Note: the PDK is modified. The flow below ran on ASAP7 with modified .lib files, in which the cells' delays, pin capacitances and power were randomly rescaled. The results are therefore not those of the original ASAP7. The other PDK files (.lef, .gds, wire RC) are unchanged.

### config.mk
export PLATFORM = asap7
export DESIGN_NAME = jtag_uart_mmio_ctrl
export DESIGN_NICKNAME = d
export VERILOG_FILES = /design/src/rtl/mmio_pkg.sv /design/src/rtl/mmio_timeout_ctr.sv /design/src/rtl/jtag_uart_mmio_ctrl.sv
export SDC_FILE = /design/constraint.sdc
export NUM_CORES = 1
export LEC_CHECK = 0
export ABC_AREA = 1
export BUFFER_PORTS_ARGS = -buffer_cell BUFx2_ASAP7_75t_R
export CAP_MARGIN = 20
export CORE_UTILIZATION = 53
export CORNER = WC
export DETAILED_ROUTE_END_ITERATION = 12
export PLACE_DENSITY = 0.95
export SLEW_MARGIN = 40
export SYNTH_ARGS = -nofsm -noshare
export SYNTH_HDL_FRONTEND = slang
export SYNTH_HIERARCHICAL = 1
export SYNTH_MINIMUM_KEEP_SIZE = 0
export SYNTH_SLANG_ARGS = --single-unit
export WC_NLDM_LIB_FILES = /design/modified/asap7sc7p5t_AO_RVT_SS_nldm_211120.lib /design/modified/asap7sc7p5t_INVBUF_RVT_SS_nldm_220122.lib /design/modified/asap7sc7p5t_OA_RVT_SS_nldm_211120.lib /design/modified/asap7sc7p5t_SIMPLE_RVT_SS_nldm_211120.lib /design/modified/asap7sc7p5t_SEQ_RVT_SS_nldm_220123.lib
### constraint.sdc
# times in ps, capacitances in fF
create_clock -name clk -period 1240 [get_ports clk]
set_input_delay 372 -clock clk [delete_from_list [all_inputs] [get_ports clk]]
set_output_delay 372 -clock clk [all_outputs]
set_load 3 [all_outputs]
### src/rtl/mmio_pkg.sv
// Shared types and constants for the JTAG UART MMIO sequencer.
package mmio_pkg;

  typedef enum logic [1:0] {
    IDLE = 2'd0,
    BUS  = 2'd1,
    DONE = 2'd2
  } state_e;

  localparam logic [31:0] UART_DATA_OFS  = 32'd0;
  localparam logic [31:0] UART_CTRL_OFS  = 32'd4;
  localparam logic [31:0] ERR_RDATA_DFLT = 32'hFFFF_FFFF;

endpackage

### src/rtl/mmio_timeout_ctr.sv
// Wait-state counter: synchronous clear, count enable, terminal count at LIMIT-1.
module mmio_timeout_ctr #(
  parameter int unsigned LIMIT = 256
) (
  input  logic clk_i,
  input  logic rst_i,
  input  logic clr_i,
  input  logic en_i,
  output logic tc_o
);

  localparam int unsigned W = (LIMIT > 1) ? $clog2(LIMIT) : 1;

  logic [W-1:0] cnt_q, cnt_d;

  always_comb begin
    cnt_d = cnt_q;
    if (clr_i) begin
      cnt_d = '0;
    end else if (en_i) begin
      cnt_d = cnt_q + W'(1);
    end
  end

  always_ff @(posedge clk_i) begin
    if (rst_i) begin
      cnt_q <= '0;
    end else begin
      cnt_q <= cnt_d;
    end
  end

  assign tc_o = (cnt_q == W'(LIMIT - 1));

endmodule

### src/rtl/jtag_uart_mmio_ctrl.sv
// Avalon-MM master sequencer for the JTAG UART window; stalls the pipeline per access.
// Optional wait-state abort is enabled by defining MMIO_TIMEOUT_EN.
module jtag_uart_mmio_ctrl
  import mmio_pkg::*;
#(
  parameter logic [31:0] BASE_ADDR      = 32'h100,
  parameter int unsigned TIMEOUT_CYCLES = 256,
  parameter logic [31:0] ERR_RDATA      = ERR_RDATA_DFLT
) (
  input  logic        clk,
  input  logic        rst,
  input  logic [31:0] mem_addr,
  input  logic        mem_read,
  input  logic        mem_write,
  input  logic [31:0] mem_wdata,
  output logic        mem_hit,
  output logic [31:0] mem_rdata,
  output logic        stall,
  output logic        av_chipselect,
  output logic        av_address,
  output logic        av_read_n,
  output logic        av_write_n,
  output logic [31:0] av_writedata,
  input  logic [31:0] av_readdata,
  input  logic        av_waitrequest,
  output logic        timeout_err
);

  state_e      state_q, state_d;
  logic        req;
  logic        abort;

  logic        cs_q, cs_d;
  logic        addr_q, addr_d;
  logic        rd_n_q, rd_n_d;
  logic        wr_n_q, wr_n_d;
  logic [31:0] wdata_q, wdata_d;
  logic [31:0] rdata_q, rdata_d;

  assign mem_hit = (mem_addr == BASE_ADDR + UART_DATA_OFS) |
                   (mem_addr == BASE_ADDR + UART_CTRL_OFS);
  assign req     = mem_hit & (mem_read | mem_write);

`ifdef MMIO_TIMEOUT_EN
  logic tc;
  logic terr_q;

  mmio_timeout_ctr #(
    .LIMIT(TIMEOUT_CYCLES)
  ) u_timeout_ctr (
    .clk_i (clk),
    .rst_i (rst),
    .clr_i ((state_q == IDLE) & req),
    .en_i  ((state_q == BUS) & av_waitrequest),
    .tc_o  (tc)
  );

  assign abort = (state_q == BUS) & av_waitrequest & tc;

  always_ff @(posedge clk) begin
    if (rst) begin
      terr_q <= 1'b0;
    end else if (abort) begin
      terr_q <= 1'b1;
    end
  end

  assign timeout_err = terr_q;
`else
  logic unused_cfg;
  assign unused_cfg  = ^TIMEOUT_CYCLES;
  assign abort       = 1'b0;
  assign timeout_err = 1'b0;
`endif

  always_ff @(posedge clk) begin
    if (rst) begin
      state_q <= IDLE;
    end else begin
      state_q <= state_d;
    end
  end

  always_comb begin
    state_d = state_q;
    unique case (state_q)
      IDLE:    if (req) state_d = BUS;
      BUS:     if (!av_waitrequest || abort) state_d = DONE;
      DONE:    state_d = IDLE;
      default: state_d = IDLE;
    endcase
  end

  // Strobes are computed here but only ever leave the block through registers.
  always_comb begin
    stall   = 1'b0;
    cs_d    = cs_q;
    addr_d  = addr_q;
    rd_n_d  = rd_n_q;
    wr_n_d  = wr_n_q;
    wdata_d = wdata_q;
    rdata_d = rdata_q;
    case (state_q)
      IDLE: begin
        if (req) begin
          stall   = 1'b1;
          cs_d    = 1'b1;
          addr_d  = mem_addr[2];
          wdata_d = mem_wdata;
          wr_n_d  = ~mem_write;
          rd_n_d  = ~(mem_read & ~mem_write);
        end
      end
      BUS: begin
        stall = 1'b1;
        if (!av_waitrequest || abort) begin
          cs_d   = 1'b0;
          rd_n_d = 1'b1;
          wr_n_d = 1'b1;
          if (!rd_n_q) begin
            rdata_d = abort ? ERR_RDATA : av_readdata;
          end
        end
      end
      default: ;
    endcase
  end

  always_ff @(posedge clk) begin
    if (rst) begin
      cs_q    <= 1'b0;
      addr_q  <= 1'b0;
      rd_n_q  <= 1'b1;
      wr_n_q  <= 1'b1;
      wdata_q <= '0;
      rdata_q <= '0;
    end else begin
      cs_q    <= cs_d;
      addr_q  <= addr_d;
      rd_n_q  <= rd_n_d;
      wr_n_q  <= wr_n_d;
      wdata_q <= wdata_d;
      rdata_q <= rdata_d;
    end
  end

  assign av_chipselect = cs_q;
  assign av_address    = addr_q;
  assign av_read_n     = rd_n_q;
  assign av_write_n    = wr_n_q;
  assign av_writedata  = wdata_q;
  assign mem_rdata     = rdata_q;

endmodule

### asap7_excerpts/config.mk
# Some lines of asap7/config.mk
# A value set with ?= is a default, which the design's own settings replace.
export DONT_USE_CELLS          = *x1p*_ASAP7* *xp*_ASAP7*
export DONT_USE_CELLS          += SDF* ICG*
export MIN_ROUTING_LAYER       ?= M2
export MIN_CLK_ROUTING_LAYER   ?= M4
export MAX_ROUTING_LAYER       ?= M7
### asap7_excerpts/tech.lef
# Some lines of asap7/lef/asap7_tech_1x_201209.lef
LAYER M1
  TYPE ROUTING ;
  DIRECTION VERTICAL ;
  PITCH 0.036 ;
  WIDTH 0.018 ;
END M1
LAYER M2
  TYPE ROUTING ;
  DIRECTION HORIZONTAL ;
  WIDTH 0.018 ;
  PITCH 0.045 0.036 ;
END M2
LAYER M3
  TYPE ROUTING ;
  DIRECTION VERTICAL ;
  PITCH 0.036 ;
  WIDTH 0.018 ;
END M3
LAYER M4
  TYPE ROUTING ;
  DIRECTION HORIZONTAL ;
  PITCH 0.048 ;
  WIDTH 0.024 ;
END M4
LAYER M5
  TYPE ROUTING ;
  DIRECTION VERTICAL ;
  PITCH 0.048 ;
  WIDTH 0.024 ;
END M5
LAYER M6
  TYPE ROUTING ;
  DIRECTION HORIZONTAL ;
  PITCH 0.064 ;
  WIDTH 0.032 ;
END M6
LAYER M7
  TYPE ROUTING ;
  DIRECTION VERTICAL ;
  PITCH 0.064 ;
  WIDTH 0.032 ;
  TYPE ROUTING ;
  DIRECTION VERTICAL ;
END M7
# Some lines of asap7/lef/asap7sc7p5t_28_R_1x_220121a.lef
SITE asap7sc7p5t
  CLASS CORE ;
  SIZE 0.054 BY 0.270 ;
END asap7sc7p5t
### asap7_excerpts/setRC.tcl
# Some lines of asap7/setRC.tcl
# kohm/um and fF/um, for estimates until the routed wires are extracted.
set_layer_rc -layer M2 -resistance 4.62311E-02 -capacitance 1.84542E-01
set_layer_rc -layer M3 -resistance 3.63251E-02 -capacitance 1.53955E-01
set_layer_rc -layer M4 -resistance 2.03083E-02 -capacitance 1.89434E-01
set_layer_rc -layer M5 -resistance 1.93005E-02 -capacitance 1.71593E-01
set_layer_rc -layer M6 -resistance 1.18619E-02 -capacitance 1.76146E-01
set_layer_rc -layer M7 -resistance 1.25311E-02 -capacitance 1.47030E-01
set_wire_rc -signal -resistance 3.23151E-02 -capacitance 1.73323E-01
set_wire_rc -clock -resistance 5.13971E-02 -capacitance 1.44549E-01
### asap7_excerpts/modified/cells.lib
/* modified .lib: these are not the original PDK's values */
/* Excerpt of the modified library that the flow read. It holds, for a selection of cell families,
   the type with the most instances after synthesis of the first run. It also covers part of the
   worst setup path after synthesis of the first run. Delay tables are given for some arcs of that
   path, cut to the rows and columns near its slews and loads. Further tables are examples, with
   their first few index points only. Units and nominal conditions, the same in each file, are given
   once. Everything else is left out. */
/* /design/modified/asap7sc7p5t_AO_RVT_SS_nldm_211120.lib (modified) */
library (asap7sc7p5t_AO_RVT_SS_nldm_211120) {
  delay_model : table_lookup;
  capacitive_load_unit (1,ff);
  leakage_power_unit : "1pW";
  time_unit : "1ps";
  voltage_unit : "1V";
  nom_voltage : 0.63;
  lu_table_template (delay_template_7x7_x1) {
    variable_1 : input_net_transition;
    variable_2 : total_output_net_capacitance;
  }
  power_lut_template (power_template_7x7_x1) {
    variable_1 : input_transition_time;
    variable_2 : total_output_net_capacitance;
  }
  cell (AO21x1_ASAP7_75t_R) {
    area : 0.08748;
    pin (Y) {
      direction : output;
      function : "(A1 * A2) + (B)";
      max_capacitance : 46.08;
      timing () {
        related_pin : "A1";
        timing_sense : positive_unate;
        timing_type : combinational;
        cell_fall (delay_template_7x7_x1) {
          index_1 ("80, 160, 320");
          index_2 ("1.44, 2.88, 5.76, 11.52");
          values ( \
            "44.0009, 50.6867, 62.8219, 85.9139", \
            "53.9645, 60.8834, 73.0473, 96.3549", \
            "67.402, 74.6815, 87.061, 110.256" \
          );
        }
      }
    }
    pin (A1) {
      direction : input;
      capacitance : 0.463055;
    }
    pin (A2) {
      direction : input;
      capacitance : 0.475427;
    }
    pin (B) {
      direction : input;
      capacitance : 0.476227;
    }
  }
  cell (AOI21x1_ASAP7_75t_R) {
    area : 0.11664;
    leakage_power () {
      value : 1031;
    }
    pin (Y) {
      direction : output;
      function : "(!A1 * !B) + (!A2 * !B)";
      max_capacitance : 23.04;
      internal_power () {
        related_pin : "B";
        when : "(!A1 * !A2)";
        rise_power (power_template_7x7_x1) {
          index_1 ("5, 10, 20");
          index_2 ("0.36, 0.72, 1.44");
          values ( \
            "0.13845, 0.140145, 0.141794", \
            "0.136064, 0.136963, 0.139297", \
            "0.13331, 0.134195, 0.135226" \
          );
        }
      }
    }
    pin (A1) {
      direction : input;
      capacitance : 0.926505;
    }
    pin (A2) {
      direction : input;
      capacitance : 0.796817;
    }
    pin (B) {
      direction : input;
      capacitance : 0.959715;
    }
  }
}
/* /design/modified/asap7sc7p5t_INVBUF_RVT_SS_nldm_220122.lib (modified) */
library (asap7sc7p5t_INVBUF_RVT_SS_nldm_211120) {
  lu_table_template (delay_template_7x7_x1) {
    variable_1 : input_net_transition;
    variable_2 : total_output_net_capacitance;
  }
  power_lut_template (power_template_7x7_x1) {
    variable_1 : input_transition_time;
    variable_2 : total_output_net_capacitance;
  }
  cell (BUFx2_ASAP7_75t_R) {
    area : 0.0729;
    leakage_power () {
      value : 1206.98;
    }
    pin (Y) {
      direction : output;
      function : "A";
      max_capacitance : 92.16;
      timing () {
        related_pin : "A";
        timing_sense : positive_unate;
        timing_type : combinational;
        cell_rise (delay_template_7x7_x1) {
          index_1 ("5, 10, 20");
          index_2 ("1.44, 2.88, 5.76");
          values ( \
            "32.2174, 39.2103, 51.9623", \
            "34.7215, 41.7458, 54.3666", \
            "39.464, 46.4249, 59.1887" \
          );
        }
      }
    }
    pin (A) {
      direction : input;
      capacitance : 0.450785;
    }
  }
  cell (INVx1_ASAP7_75t_R) {
    area : 0.04374;
    leakage_power () {
      value : 622.299;
    }
    pin (Y) {
      direction : output;
      function : "!A";
      max_capacitance : 46.08;
      timing () {
        related_pin : "A";
        timing_sense : negative_unate;
        timing_type : combinational;
        cell_rise (delay_template_7x7_x1) {
          index_1 ("5, 10, 20");
          index_2 ("0.72, 1.44");
          values ( \
            "9.14115, 13.4534", \
            "10.7691, 15.1111", \
            "13.9932, 18.4265" \
          );
        }
      }
      internal_power () {
        related_pin : "A";
        rise_power (power_template_7x7_x1) {
          index_1 ("5, 10");
          index_2 ("0.72, 1.44");
          values ( \
            "0.0642385, 0.0652302", \
            "0.0624022, 0.0638157" \
          );
        }
      }
    }
    pin (A) {
      direction : input;
      capacitance : 0.393561;
    }
  }
}
/* /design/modified/asap7sc7p5t_OA_RVT_SS_nldm_211120.lib (modified) */
library (asap7sc7p5t_OA_RVT_SS_nldm_211120) {
  lu_table_template (delay_template_7x7_x1) {
    variable_1 : input_net_transition;
    variable_2 : total_output_net_capacitance;
  }
  cell (OAI21x1_ASAP7_75t_R) {
    area : 0.11664;
    leakage_power () {
      value : 1680.1;
    }
    pin (Y) {
      direction : output;
      function : "(!A1 * !A2) + (!B)";
      max_capacitance : 46.08;
      timing () {
        related_pin : "A1";
        timing_sense : negative_unate;
        timing_type : combinational;
        cell_rise (delay_template_7x7_x1) {
          index_1 ("5, 10");
          index_2 ("0.72, 1.44");
          values ( \
            "13.4498, 17.6116", \
            "14.7054, 18.8474" \
          );
        }
      }
    }
    pin (A1) {
      direction : input;
      capacitance : 0.699203;
    }
    pin (A2) {
      direction : input;
      capacitance : 0.59457;
    }
    pin (B) {
      direction : input;
      capacitance : 0.793941;
    }
  }
}
/* /design/modified/asap7sc7p5t_SIMPLE_RVT_SS_nldm_211120.lib (modified) */
library (asap7sc7p5t_SIMPLE_RVT_SS_nldm_211120) {
  lu_table_template (delay_template_7x7_x1) {
    variable_1 : input_net_transition;
    variable_2 : total_output_net_capacitance;
  }
  cell (NAND2x1_ASAP7_75t_R) {
    area : 0.08748;
    leakage_power () {
      value : 530.348;
    }
    pin (Y) {
      direction : output;
      function : "(!A) + (!B)";
      max_capacitance : 46.08;
      timing () {
        related_pin : "A";
        timing_sense : negative_unate;
        timing_type : combinational;
        cell_rise (delay_template_7x7_x1) {
          index_1 ("20, 40");
          index_2 ("0.72, 1.44, 2.88");
          values ( \
            "21.7448, 26.8793, 36.9491", \
            "28.9406, 34.8209, 45.0656" \
          );
        }
      }
    }
    pin (A) {
      direction : input;
      capacitance : 0.795413;
    }
    pin (B) {
      direction : input;
      capacitance : 0.795022;
    }
  }
  cell (NOR2x1_ASAP7_75t_R) {
    area : 0.08748;
    leakage_power () {
      value : 1041.45;
    }
    pin (Y) {
      direction : output;
      function : "(!A * !B)";
      max_capacitance : 46.08;
      timing () {
        related_pin : "A";
        timing_sense : negative_unate;
        timing_type : combinational;
        cell_fall (delay_template_7x7_x1) {
          index_1 ("5, 10, 20, 40");
          index_2 ("0.72, 1.44, 2.88, 5.76, 11.52");
          values ( \
            "17.6967, 22.974, 33.5198, 54.1369, 95.2075", \
            "20.1725, 25.6086, 36.1129, 56.8015, 97.7496", \
            "25.5865, 31.0435, 41.5326, 62.2592, 103.4", \
            "34.7783, 41.667, 52.8615, 73.3011, 114.498" \
          );
        }
      }
      timing () {
        related_pin : "B";
        timing_sense : negative_unate;
        timing_type : combinational;
        cell_fall (delay_template_7x7_x1) {
          index_1 ("20, 40, 80");
          index_2 ("0.72, 1.44");
          values ( \
            "22.7252, 28.3431", \
            "30.2786, 37.9285", \
            "41.004, 51.7744" \
          );
        }
      }
    }
    pin (A) {
      direction : input;
      capacitance : 0.752164;
    }
    pin (B) {
      direction : input;
      capacitance : 0.764523;
    }
  }
  cell (OR2x2_ASAP7_75t_R) {
    area : 0.08748;
    leakage_power () {
      value : 937.43;
    }
    pin (Y) {
      direction : output;
      function : "(A) + (B)";
      max_capacitance : 92.16;
      timing () {
        related_pin : "A";
        timing_sense : positive_unate;
        timing_type : combinational;
        cell_rise (delay_template_7x7_x1) {
          index_1 ("5, 10, 20");
          index_2 ("1.44, 2.88");
          values ( \
            "30.2154, 36.3614", \
            "32.3965, 38.5368", \
            "36.5294, 42.6538" \
          );
        }
      }
    }
    pin (A) {
      direction : input;
      capacitance : 0.444652;
    }
    pin (B) {
      direction : input;
      capacitance : 0.457612;
    }
  }
  cell (TIELOx1_ASAP7_75t_R) {
    area : 0.04374;
    leakage_power () {
      value : 1.30493;
    }
    pin (L) {
      direction : output;
      function : "0";
    }
  }
}
/* /design/modified/asap7sc7p5t_SEQ_RVT_SS_nldm_220123.lib (modified) */
library (asap7sc7p5t_SEQ_RVT_SS_nldm_220123) {
  lu_table_template (delay_template_7x7) {
    variable_1 : input_net_transition;
    variable_2 : total_output_net_capacitance;
  }
  power_lut_template (passive_power_template_7x1) {
    variable_1 : input_transition_time;
  }
  cell (DFFHQNx1_ASAP7_75t_R) {
    area : 0.2916;
    leakage_power () {
      value : 1448.19;
    }
    pin (QN) {
      direction : output;
      function : "IQN";
      max_capacitance : 46.08;
      timing () {
        related_pin : "CLK";
        timing_sense : non_unate;
        timing_type : rising_edge;
        cell_rise (delay_template_7x7) {
          index_1 ("5, 10, 20");
          index_2 ("0.72, 1.44, 2.88");
          values ( \
            "99.8956, 110.975, 129.118", \
            "102.516, 113.588, 131.739", \
            "107.852, 118.917, 137.061" \
          );
        }
      }
    }
    pin (CLK) {
      direction : input;
      capacitance : 0.312647;
      internal_power () {
        when : "(!D * !QN)";
        fall_power (passive_power_template_7x1) {
          index_1 ("5, 10");
          values ( \
            "0.293346, 0.291979" \
          );
        }
      }
    }
    pin (D) {
      direction : input;
      capacitance : 0.367308;
    }
    ff (IQN,IQNN) {
      clocked_on : "CLK";
      next_state : "!D";
    }
  }
}
The following results are with the modified .lib, not the original.
* After elaboration in Yosys (flattened, before gate mapping)
Index checks and enable logic that the tools add are counted.
** Cells by class
- Bitwise operators :: 8
- Reduce and logical (&&, ||, !) cells :: 6
- Multiplexer cells :: 13
- Eq/ne operators :: 5
** Operator list (count)
- 32-bit by 9-bit == test with 1-bit output (second input constant) :: 2
- 1-bit case mux with 2 select lines :: 4
- 1-bit two-way mux :: 6
- 3-bit AND reduction :: 2
- 2-bit two-way mux :: 2
- 2-bit inequality test (second input constant) :: 2
- 1-bit inverter :: 4
- 2-bit case mux with 2 select lines :: 1
- 2-bit AND reduction :: 2
- 1-bit bitwise AND :: 2
- 2-bit by 1-bit == test with 1-bit output (second input constant) :: 1
- 2-bit zero test :: 1
- 1-bit OR :: 2
- 2-bit nonzero test :: 1
** Word-level totals
- Register bits :: 70
- Logic and storage cells :: 39

* Depth between registers and ports, before layout
Gate-level depths: netlist of the first run.
- Depth in word-level cells :: 5
- Depth in mapped cells :: 9

* Worst setup path before layout of the first run
No wires, ideal clock.
- Path kind :: input -> output
- Start point :: in mem_addr[18]
- End point :: out stall
- Arrival :: 587.1 ps
- Required time :: 868.0 ps
- Slack :: 280.9 ps
- Stages on the path :: 6
- Cell sequence :: NOR2x1 NAND2x1 NOR2x1 NAND2x1 NOR2x1 AO21x1
** Between the ends
- Word-level cells in the longest chain between the ends :: 5
- Elaborated cells between the ends (all ways) :: 6
** RTL lines
- start, declared :: line jtag_uart_mmio_ctrl.sv:12 : input logic [31:0] mem_addr,
- 32-bit by 9-bit == test with 1-bit output, on equally long branches :: line jtag_uart_mmio_ctrl.sv:40, jtag_uart_mmio_ctrl.sv:41
- 1-bit OR (*) :: line jtag_uart_mmio_ctrl.sv:40 : assign mem_hit = (mem_addr == BASE_ADDR + UART_DATA_OFS) |
- named net mem_hit :: line jtag_uart_mmio_ctrl.sv:16 : output logic mem_hit,
- 1-bit bitwise AND (*) :: line jtag_uart_mmio_ctrl.sv:42 : assign req = mem_hit & (mem_read | mem_write);
- 1-bit two-way mux (*) :: line jtag_uart_mmio_ctrl.sv:105 : if (req) begin
- 1-bit case mux with 2 select lines (*) :: line jtag_uart_mmio_ctrl.sv:103 : case (state_q)
- end, declared :: line jtag_uart_mmio_ctrl.sv:18 : output logic stall,
The timed path passes the listed nets; every way through them passes the cells marked *.

* Worst setup path after layout of the first run
- Start point :: in mem_addr[11]
- End point :: out stall
** Between the ends
- Word-level cells in the longest chain between the ends :: 5
- Elaborated cells between the ends (all ways) :: 6
** RTL lines (line)
- 32-bit by 9-bit == test with 1-bit output, on equally long branches :: jtag_uart_mmio_ctrl.sv:40, jtag_uart_mmio_ctrl.sv:41
- 1-bit OR (*) :: jtag_uart_mmio_ctrl.sv:40
- 1-bit bitwise AND (*) :: jtag_uart_mmio_ctrl.sv:42
- 1-bit two-way mux (*) :: jtag_uart_mmio_ctrl.sv:105
- 1-bit case mux with 2 select lines (*) :: jtag_uart_mmio_ctrl.sv:103
Mark *: on every way between the ends. The rest lies on a longest branch, timed or not.

* Cells and area after synthesis of the first run, for the excerpt's cell types
** Cells by type
- INVx1 :: count 98, area of all instances 4.287 um^2
- DFFHQNx1 :: count 70, area of all instances 20.412 um^2
- BUFx2 :: count 43, area of all instances 3.135 um^2
- AOI21x1 :: count 36, area of all instances 4.199 um^2
- OAI21x1 :: count 35, area of all instances 4.082 um^2
- AO21x1 :: count 34, area of all instances 2.974 um^2
- NOR2x1 :: count 30, area of all instances 2.624 um^2
- NAND2x1 :: count 29, area of all instances 2.537 um^2
- OR2x2 :: count 2, area of all instances 0.175 um^2
- TIELOx1 :: count 1, area of all instances 0.044 um^2
- types not in the excerpt (9) :: count 59, area of all instances 7.013 um^2
- all cells :: count 437, area of all instances 51.482 um^2

* Worst setup path after synthesis of the first run, arc by arc
No wires, ideal clock.
** Launch
- Path kind :: input -> output
- Input arrival :: 372.0 ps
** Arc by arc
- NOR2x1 :: arc A to Y, edges rise to fall, slew at the input 0.0 ps, fanout 1, load capacitance 0.77 fF, cell delay 15.6 ps, arrival at the output 387.6 ps
- NAND2x1 :: arc A to Y, edges fall to rise, slew at the input 22.3 ps, fanout 1, load capacitance 0.76 fF, cell delay 22.9 ps, arrival at the output 410.4 ps
- NOR2x1 :: arc B to Y, edges rise to fall, slew at the input 25.2 ps, fanout 1, load capacitance 0.77 fF, cell delay 25.1 ps, arrival at the output 435.5 ps
- NAND2x1 :: arc A to Y, edges fall to rise, slew at the input 29.6 ps, fanout 2, load capacitance 1.12 fF, cell delay 28.3 ps, arrival at the output 463.8 ps
- NOR2x1 :: arc A to Y, edges rise to fall, slew at the input 32.1 ps, fanout 5, load capacitance 5.86 fF, cell delay 69.7 ps, arrival at the output 533.5 ps
- AO21x1 :: arc A1 to Y, edges fall to fall, slew at the input 98.7 ps, fanout 1, load capacitance 3.00 fF, cell delay 53.6 ps, arrival at the output 587.1 ps
** End of the path
- Arrival :: 587.1 ps
- Required time :: 868.0 ps
- Slack :: 280.9 ps

The following results are with the modified .lib, not the original.
==> results of run 1 <==
==> metal layers <==
metal | vias up | GRT usage, % | share of wire [%] | wire (um)
M1 | 1604 | - | - | -
M6 | 0 | 0 | 0 | 0
M7 | - | 0 | 0 | 0
M4 | 111 | 4.798 | 13 | 137
M5 | 0 | 5.934 | 9.8 | 106
M3 | 255 | 19.56 | 47 | 506
M2 | 1902 | 17.36 | 31 | 336
==> critical path: cells and delay by family <==
kind / cells / cell delay (ps)
buf+inv: 2 / 79
simple gates: 5 / 171
compound gates: 1 / 39
==> cells by family (layout without fill, tap and decap cells) <==
family	after synthesis	in the layout	share of synthesized area (%)
AOI/OAI and AO/OA	140	140	30.02
and+or+nand+nor	67	67	12.32
buffers and inverters	159	300	17.93
DFF	70	70	39.65
other	1	1	0.08496
==> sequential cells by signal, summed over array words and instances, names as in the netlist <==
register / cells
av_writedata: 32
mem_rdata: 32
state_q: 2
av_address: 1
av_chipselect: 1
av_read_n: 1
av_write_n: 1
==> synth_stat cells, drive strengths merged <==
library cell	number	share of area, %
NOR2	30	5.1
INV	102	8.8
OAI21	35	7.9
NAND2	30	5.2
AOI21	36	8.2
NAND3	4	1.5
AOI211	2	0.68
BUF	57	9.1
OA211	33	7.5
OR3	1	0.17
AO21	34	5.8
TIELO	1	0.085
DFFHQN	70	40
OR2	2	0.34
==> report_power, final <==
part	leakage [nW]	switching (W)	internal (W)
combinational	470	0.00000400	0.00000425
sequential	82.1	0.0000000000000199	0.0000339
clock	14.3	0.0000146	0.00000976
total	567	0.0000186	0.0000479
==> cell type report <==
type	instances	area (um^2)	area share, %
clock buffer	11	0.9769	1.523
clock inverter	5	0.3791	0.5912
inverter	102	4.534	7.071
multi-input combinational	207	21.80	33.99
sequential	70	20.44	31.88
tap	72	2.100	3.274
tie	1	0.04374	0.06821
timing repair buffer	182	13.85	21.60
==> stage by stage <==
stage	area (um^2)	power [W]	hold slack, ps	util (%)
2_1_floorplan	51.48	0.00003942	95.14	-
3_3_place_gp	61.56	0.00004387	97.51	64.44
3_5_place_dp	62.77	0.00004424	98.46	65.71
4_1_cts	64.12	0.00006732	96.94	67.12
5_1_grt	64.12	0.00006974	97.91	67.12
6_report	64.12	0.00006709	95.94	67.12
==> path summary, 6_finish.rpt <==
path | from | endpoint | slack [ps] | depth (start not counted)
hold reg to reg | av_writedata[12] | av_writedata[12] | 96 | 1
setup / recovery | mem_addr[11] | stall | 205 | 8
setup reg to reg | state_q[1] | mem_rdata[21] | 741 | 7
hold / removal | av_writedata[12] | av_writedata[12] | 96 | 1
==> run summary, run 1 <==
### Synthesis
- **mapped cell area** 51.48 um^2
- **number of nets in the synthesized netlist** 538
- **register bit total from synthesis** 70
- **number of warnings issued by yosys** 32
- **number of distinct library cell variants in the gate-level netlist after synthesis** 19
- **register area share after synthesis** 39.65%
- **Post-Synthesis Cells** 437
- **Post-Synthesis Mean Instance Area** 0.1178 um^2

### Routing
- **mean routed wirelength per cell** 1.672 um
- **Via Count** 3872
- **drt total wl** 1.087 mm
- **routed via count divided by cell count** 5.957
- **iteration count of the initial detailed-routing pass** 4
- **DRT iter0 DRCs** 82
- **detailed-route DRC error count** 0
- **post-route ant nets** 0

### Clock network
- **CTS buffer count** 9
- **Clock Tree Root** BUFx2
- **clock tree from TritonCTS** done
- **clock-pin slew on the worst setup and hold paths** 59 ps
- **post-CTS setup repair buffer count** 0
- **buffer levels on the longest clock path** 2
- **clock latency on the worst-skew pair** 119 ps
- **Gates resized, CTS repair** 0
- **hold buffer count at CTS** 0
- **number of levels in the clock H-tree** 3
- **clock tree sinks** 70

### Placed design
- **Cell Count Post-Placement** 634
- **placed wire-length estimate** 909.1 um
- **minimum setup slack after placement** 206.9 ps
- **last weighted congestion value of the routability-driven placer** 0.5576
- **port bufs** 170

### Final layout
- **Final nets** 674
- **filler-free cell count of the finished design** 650
- **most common library cell in the layout ignoring fill and taps** BUFx2
- **most used cells in the layout excluding fill and tap cells** BUFx2 (179), INVx1 (97), DFFHQNx1 (69)
- **share of layout cells above drive strength 1** 41.70%
- **antenna cell count** 0
- **FILL cells** 495
- **area added between synthesis and finish** 24.55%

### Flow run
- **max-capacitance violation count** 0

### Floorplanning
- **Ports** 172
- **Chip Width** 11.86 um
- **number of placement rows** 36
- **vertical extent of the die** 11.86 um
- **Starting Density** 53.89%
- **full die area** 140.5 um^2
- **floorplan core area** 95.53 um^2

### GRT
- **remaining global-route overflow** 0
- **number of global-route vias before repair** 4054
- **global-route wire length before repair** 1.731 mm
- **pin count of the biggest net entering global routing** 36
- **Tot GR Track Use** 9.664%

### Worst setup path
- **cells along the critical path** BUFx2, NOR2x1, NAND2x1, NOR2x1, NAND2x1, NOR2x1, AO21x1, BUFx2
- **CP Class** in2out
- **worst path arrival time** 663 ps
- **Worst Setup Start Kind** input port
- **cell type of the slowest stage on the worst timing path** NOR2x1
- **data required time of the critical path** 868 ps
- **critical path capture point type** output port
- **highest fanout seen on the critical path** 5
- **stage delay of the slowest cell on the critical path** 55 ps
- **cell with the most instances on the worst path** NOR2x1

### STA
- **maximum operating frequency** 0.9664 GHz
- **transition time at the pin with the least slew margin** 167.8 ps
- **Max-slew headroom** 47.57%
- **Fin Setup TNS** 0 ps
- **setup-violating endpoint count in the final report** 0
- **final critical-path share of the clock period** 83.45%
- **Worst Skew** 9.410 ps
- **final worst slack** 205.2 ps
- **RSZ-0062 raised after global routing** no
- **count of final hold-check violations** 0
- **max-slew violation count** 0
- **fin crit period** 1035 ps

### Hold path
- **worst hold-check path type** reg2reg

### Status
- **result of the run** completed

### Power and ir drop
- **Static Leakage** 566.5 nW
- **IR Drop Worst-Case VDD** 393.7 uV
- **power density of the placed cells** 1046 nW/um^2

Note: power is estimated with default switching activity, not from simulation.
==> run 2, diff against run 1 <==
--- a/config.mk
+++ b/config.mk
@@ -8,10 +8,10 @@
 export ABC_AREA = 1
 export BUFFER_PORTS_ARGS = -buffer_cell BUFx2_ASAP7_75t_R
 export CAP_MARGIN = 20
-export CORE_UTILIZATION = 53
+export CORE_UTILIZATION = 50
 export CORNER = WC
 export DETAILED_ROUTE_END_ITERATION = 12
-export PLACE_DENSITY = 0.95
+export PLACE_DENSITY = 0.92
 export SLEW_MARGIN = 40
 export SYNTH_ARGS = -nofsm -noshare
 export SYNTH_HDL_FRONTEND = slang
==> constraint.sdc (replaced) <==
# times in ps, capacitances in fF
create_clock -name clk -period 1090 [get_ports clk]
set_input_delay 327 -clock clk [delete_from_list [all_inputs] [get_ports clk]]
set_output_delay 327 -clock clk [all_outputs]
set_load 3 [all_outputs]
The following results are with the modified .lib, not the original.
==> run 2 against run 1 <==
Worst hold slack improved by 0.23 ps. Utilization shrank 3.8 points. Worst setup slack worse by 54 ps. Non-clock buffer count decreased by 2. Final area shrank 0.43%. First-iteration DRC count up 22%. Clock power grew 16%. Sequential power rose by 14%.
==> run summary, run 2 (synthesis gave the netlist of run 1 again) <==
### Status
- **result of the run** completed, unchanged

### Routing
- **DRT iter0 DRCs** 100, was 82
- **Via Count** 3890, was 3872
- **routed via count divided by cell count** 5.985, was 5.957
- **post-route ant nets** 0, unchanged
- **mean routed wirelength per cell** 1.683 um, was 1.672 um
- **detailed-route DRC error count** 0, unchanged
- **M3 WL post-DR** 502 um, was 506 um
- **M2 WL** 357 um, was 336 um
- **iteration count of the initial detailed-routing pass** 4, unchanged
- **drt total wl** 1.094 mm, was 1.087 mm
- **M4 wirelength from detailed routing** 139 um, was 137 um

### GRT
- **Tot GR Track Use** 9.299%, was 9.664%
- **pin count of the biggest net entering global routing** 47, was 36
- **global-route wire length before repair** 1.800 mm, was 1.731 mm
- **remaining global-route overflow** 0, unchanged
- **number of global-route vias before repair** 3950, was 4054

### Power and ir drop
- **Total Power Consumption** 0.00007671 W, was 0.00006709 W
- **fraction of power consumed by combinational cells** 12.6%, was 13.0%
- **internal cell power** 0.00005556 W, was 0.00004793 W
- **Static Leakage** 561.6 nW, was 566.5 nW
- **IR Drop Worst-Case VDD** 625.4 uV, was 393.7 uV
- **switching power as a share of total power** 26.84%, was 27.71%
- **power density of the placed cells** 1201 nW/um^2, was 1046 nW/um^2
- **reported net switching power** 0.00002059 W, was 0.00001859 W
- **part of the power in registers** 50.4%, was 50.7%
- **clock group share of total power** 37.0%, was 36.3%

### Final layout
- **FILL cells** 530, was 495
- **antenna cell count** 0, unchanged
- **core occupancy in the finished layout** 63.29%, was 67.12%
- **share of layout cells above drive strength 1** 41.15%, was 41.70%
- **most common library cell in the layout ignoring fill and taps** BUFx2, unchanged
- **register cell area after layout** 20.44 um^2, unchanged
- **area added between synthesis and finish** 24.02%, was 24.55%
- **Final nets** 672, was 674
- **footprint of the multi-input gates** 21.80 um^2, unchanged
- **most used cells in the layout excluding fill and tap cells** BUFx2 (179), INVx1 (99), DFFHQNx1 (69), was BUFx2 (179), INVx1 (97), DFFHQNx1 (69)

### Floorplanning
- **floorplan core area** 100.9 um^2, was 95.53 um^2
- **full die area** 147.6 um^2, was 140.5 um^2
- **Starting Density** 51.03%, was 53.89%
- **number of placement rows** 37, was 36
- **Chip Width** 12.15 um, was 11.86 um
- **vertical extent of the die** 12.15 um, was 11.86 um
- **Ports** 172, unchanged

### STA
- **fin crit period** 939.2 ps
- **maximum operating frequency** 1.065 GHz
- **max-slew violation count** 0, unchanged
- **RSZ-0062 raised after global routing** no, unchanged
- **count of final hold-check violations** 0, unchanged
- **final worst slack** 150.8 ps, was 205.2 ps
- **final critical-path share of the clock period** 86.17%
- **setup-violating endpoint count in the final report** 0, unchanged
- **Fin Setup TNS** 0 ps, unchanged
- **Worst Skew** 6.914 ps, was 9.410 ps
- **transition time at the pin with the least slew margin** 171.3 ps, was 167.8 ps
- **Max-slew headroom** 46.46%, was 47.57%

### Clock network
- **CTS buffer count** 9, unchanged
- **buffer levels on the longest clock path** 2, unchanged
- **Gates resized, CTS repair** 0, unchanged
- **clock-pin slew on the worst setup and hold paths** 58 ps, was 59 ps
- **clock tree sinks** 70, unchanged
- **clock latency on the worst-skew pair** 117 ps, was 119 ps
- **Clock Tree Root** BUFx2, unchanged
- **number of levels in the clock H-tree** 3, unchanged
- **clock tree from TritonCTS** done, unchanged
- **hold buffer count at CTS** 0, unchanged
- **post-CTS setup repair buffer count** 0, unchanged

### Placed design
- **port bufs** 170, unchanged
- **minimum setup slack after placement** 152.8 ps, was 206.9 ps
- **placed wire-length estimate** 911.2 um, was 909.1 um
- **last weighted congestion value of the routability-driven placer** 0.5357, was 0.5576

### Worst setup path
- **Worst Setup Start Kind** input port, unchanged
- **highest fanout seen on the critical path** 5, unchanged
- **data required time of the critical path** 763 ps, was 868 ps
- **CP Class** in2out, unchanged
- **worst path arrival time** 612 ps, was 663 ps
- **critical path capture point type** output port, unchanged

### Flow run
- **max-capacitance violation count** 0, unchanged

### Hold path
- **worst hold-check path type** reg2reg, unchanged

-- run 2: changes by cell type in the layout (fill, tap and decap cells not counted), sizes merged --
| cell | change |
|---|---|
| BUF | -1 |
| INV | -1 |
-- run 2: routing by layer --
metal / vias up / global-route usage, % / share of wire [%]
M1: 1600 / - / -
M2: 1924 / 18.30 / 33
M3: 262 / 17.68 / 46
M4: 104 / 5.026 / 13
M5: 0 / 5.003 / 8.6
M6: 0 / 0 / 0
M7: - / 0 / 0
-- run 2: final timing paths --
path	endpoint	from	slack [ps]	cells after the start
setup reg to reg	mem_rdata[12]	state_q[1]	512	9
hold / removal	av_writedata[13]	av_writedata[13]	96	1
hold reg to reg	av_writedata[13]	av_writedata[13]	96	1
setup / recovery	stall	mem_addr[10]	151	8
-- run 2: power by group through the flow --
stage | Combinational (W) | Sequential, W | Clock (W)
after detailed placement | 0.00000970 | 0.0000404 | 0
after global placement | 0.00000939 | 0.0000404 | 0
after global routing | 0.0000103 | 0.0000387 | 0.0000307
final | 0.00000963 | 0.0000387 | 0.0000284
after CTS | 0.00000973 | 0.0000387 | 0.0000288
after floorplan | 0.00000442 | 0.0000404 | 0
-- run 2: cell type report --
type,count,area share (%)
Sequential cell,70,32.02
Tap cell,74,3.380
Multi-Input combinational cell,207,34.14
Tie cell,1,0.06851
Clock buffer,12,1.758
Clock inverter,4,0.3654
Timing Repair Buffer,180,21.15
Inverter,102,7.125
-- run 2: worst max-delay path: stages --
cell	delay, ps
BUFx2	32
NOR2x1	31
NAND2x1	23
NOR2x1	26
NAND2x1	30
NOR2x1	56
AO21x1	38
BUFx2	49
-- run 2: stage by stage --
step	cell area [um^2]	hold slack, ps	cells
after CTS	63.83	97.38	650
after global routing	63.85	100.7	650
final	63.85	96.17	650
after floorplan	51.48	95.14	437
after detailed placement	62.48	98.28	634
after global placement	61.62	97.40	627
==> run 3, diff against run 2 <==
--- a/config.mk
+++ b/config.mk
@@ -6,12 +6,14 @@
 export NUM_CORES = 1
 export LEC_CHECK = 0
 export ABC_AREA = 1
+export ABC_CLOCK_PERIOD_IN_PS = 1090
 export BUFFER_PORTS_ARGS = -buffer_cell BUFx2_ASAP7_75t_R
 export CAP_MARGIN = 20
 export CORE_UTILIZATION = 50
 export CORNER = WC
 export DETAILED_ROUTE_END_ITERATION = 12
 export PLACE_DENSITY = 0.92
+export REMOVE_ABC_BUFFERS = 1
 export SLEW_MARGIN = 40
 export SYNTH_ARGS = -nofsm -noshare
 export SYNTH_HDL_FRONTEND = slang
The following results are with the modified .lib, not the original.
==> run 3 against run 2 <==
Clock power rose by 12%. Wire length shrank 0.91%. Register-to-register slack gained 37 ps. First-iteration DRC count is 21% lower. Flip-flop and latch count stayed put. Critical path type unchanged. Largest power group unchanged. Highest routed layer unchanged.
==> run summary, run 3 (synthesis gave the netlist of run 1 again) <==
### Floorplanning
- **Starting Density** 51.03%, unchanged
- **vertical extent of the die** 12.15 um, unchanged
- **number of placement rows** 37, unchanged
- **floorplan core area** 100.9 um^2, unchanged
- **Ports** 172, unchanged
- **Chip Width** 12.15 um, unchanged
- **full die area** 147.6 um^2, unchanged

### Routing
- **detailed-route DRC error count** 0, unchanged
- **M4 wirelength from detailed routing** 129 um, was 139 um
- **M3 WL post-DR** 504 um, was 502 um
- **routed via count divided by cell count** 6.039, was 5.985
- **Via Count** 3907, was 3890
- **iteration count of the initial detailed-routing pass** 4, unchanged
- **DRT iter0 DRCs** 79, was 100
- **post-route ant nets** 0, unchanged
- **M2 WL** 357 um, unchanged
- **mean routed wirelength per cell** 1.675 um, was 1.683 um
- **drt total wl** 1.084 mm, was 1.094 mm

### Clock network
- **post-CTS setup repair buffer count** 0, unchanged
- **Clock Tree Root** BUFx2, unchanged
- **clock tree from TritonCTS** done, unchanged
- **clock tree sinks** 70, unchanged
- **CTS buffer count** 9, unchanged
- **Gates resized, CTS repair** 0, unchanged
- **clock-pin slew on the worst setup and hold paths** 55 ps, was 58 ps
- **buffer levels on the longest clock path** 2, unchanged
- **number of levels in the clock H-tree** 3, unchanged
- **hold buffer count at CTS** 0, unchanged
- **clock latency on the worst-skew pair** 120 ps, was 117 ps

### Power and ir drop
- **power density of the placed cells** 1262 nW/um^2, was 1201 nW/um^2
- **Total Power Consumption** 0.00008027 W, was 0.00007671 W
- **Static Leakage** 553.4 nW, was 561.6 nW
- **IR Drop Worst-Case VDD** 789.3 uV, was 625.4 uV

### Final layout
- **share of layout cells above drive strength 1** 41.19%, was 41.15%
- **most used cells in the layout excluding fill and tap cells** BUFx2 (179), INVx1 (97), DFFHQNx1 (69), was BUFx2 (179), INVx1 (99), DFFHQNx1 (69)
- **design area** 63.63 um^2, was 63.85 um^2
- **most common library cell in the layout ignoring fill and taps** BUFx2, unchanged
- **antenna cell count** 0, unchanged
- **Final nets** 670, was 672
- **area added between synthesis and finish** 23.59%, was 24.02%
- **FILL cells** 525, was 530

### Worst setup path
- **cell with the most instances on the worst path** NOR2x1, unchanged
- **stage delay of the slowest cell on the critical path** 53 ps, was 56 ps
- **gate family responsible for the most delay along the worst path** simple AND/OR/NAND/NOR gates, unchanged
- **critical path capture point type** output port, unchanged
- **CP Depth** 8, unchanged
- **data required time of the critical path** 763 ps, about the same
- **cell type of the slowest stage on the worst timing path** NOR2x1, unchanged
- **cells on worst reg2reg path** 9, unchanged
- **worst path arrival time** 611 ps, was 612 ps
- **Critical path buffers and inverters** 2, unchanged
- **CP Class** in2out, unchanged
- **highest fanout seen on the critical path** 5, unchanged
- **cells along the critical path** BUFx2, NOR2x1, NAND2x1, NOR2x1, NAND2x1, NOR2x1, AO21x1, BUFx2, unchanged
- **Worst Setup Start Kind** input port, unchanged

### STA
- **count of final hold-check violations** 0, unchanged
- **Worst Skew** 9.806 ps, was 6.914 ps
- **max-slew violation count** 0, unchanged
- **Max-slew headroom** 47.85%, was 46.46%
- **Fin Setup TNS** 0 ps, unchanged
- **setup-violating endpoint count in the final report** 0, unchanged
- **maximum operating frequency** 1.066 GHz, was 1.065 GHz
- **final critical-path share of the clock period** 86.04%, was 86.17%
- **fin crit period** 937.9 ps, was 939.2 ps
- **transition time at the pin with the least slew margin** 166.9 ps, was 171.3 ps
- **RSZ-0062 raised after global routing** no, unchanged

### Placed design
- **port bufs** 170, unchanged
- **placed standard-cell area** 62.08 um^2, was 62.48 um^2
- **placed wire-length estimate** 879.1 um, was 911.2 um
- **last weighted congestion value of the routability-driven placer** 0.5327, was 0.5357

### GRT
- **remaining global-route overflow** 0, unchanged
- **number of global-route vias before repair** 3945, was 3950
- **pin count of the biggest net entering global routing** 39, was 47
- **global-route wire length before repair** 1.739 mm, was 1.800 mm
- **Tot GR Track Use** 9.002%, was 9.299%

### Flow run
- **max-capacitance violation count** 0, unchanged

### Hold path
- **worst hold stages** 1, unchanged
- **worst hold-check path type** reg2reg, unchanged

### Status
- **result of the run** completed, unchanged

## run 3: cell types whose count changed in the layout (fill, tap and decap cells not counted)
cell	change
BUFx6f	-3
INVx3	-3
INVx1	-2
BUFx4	+1
BUFx4f	+1
BUFx8	+1
DFFHQNx2	+1
DFFHQNx3	-1
INVx2	+1
INVx4	+1
## run 3: path summary, 6_finish.rpt
path | from | endpoint | slack [ps]
worst max-delay path | mem_addr[11] | stall | 152
worst min-delay path | av_writedata[24] | av_writedata[24] | 97
worst max register to register | state_q[1] | mem_rdata[3] | 549
worst min register to register | av_writedata[24] | av_writedata[24] | 97
## run 3: area by class of cell
| class | count | area, um^2 | area share (%) |
|---|---|---|---|
| clock buffer | 14 | 1.443 | 2.269 |
| clock inverter | 1 | 0.08748 | 0.1375 |
| inverter | 102 | 4.534 | 7.126 |
| multi-input combinational | 207 | 21.80 | 34.26 |
| sequential | 70 | 20.43 | 32.10 |
| tap | 74 | 2.158 | 3.391 |
| tie | 1 | 0.04374 | 0.06874 |
| timing repair buffer | 178 | 13.14 | 20.65 |
## run 3: per-layer routing
metal | part of all wire, % | global-route usage, % | vias up
M7 | 0 | 0 | -
M3 | 46 | 17.35 | 254
M4 | 12 | 4.569 | 102
M5 | 8.6 | 5.281 | 0
M6 | 0 | 0 | 0
M2 | 33 | 17.33 | 1956
M1 | - | - | 1595
## run 3: metrics by stage
stage	util, %	setup slack [ps]	cells	hold WS [ps]
2_1_floorplan	-	220.9	380	95.47
3_3_place_gp	61.16	159.6	628	97.63
3_5_place_dp	61.54	151.4	632	98.59
4_1_cts	63.06	150.4	647	97.60
5_1_grt	63.07	136.1	647	100.1
6_report	63.07	152.1	647	96.60
## run 3: where the power goes
part | internal (W) | switching, W | total [W]
clock | 0.0000159 | 0.0000160 | 0.0000319
combinational | 0.00000472 | 0.00000450 | 0.00000968
sequential | 0.0000386 | 0.0000000000000218 | 0.0000387
total | 0.0000592 | 0.0000205 | 0.0000803
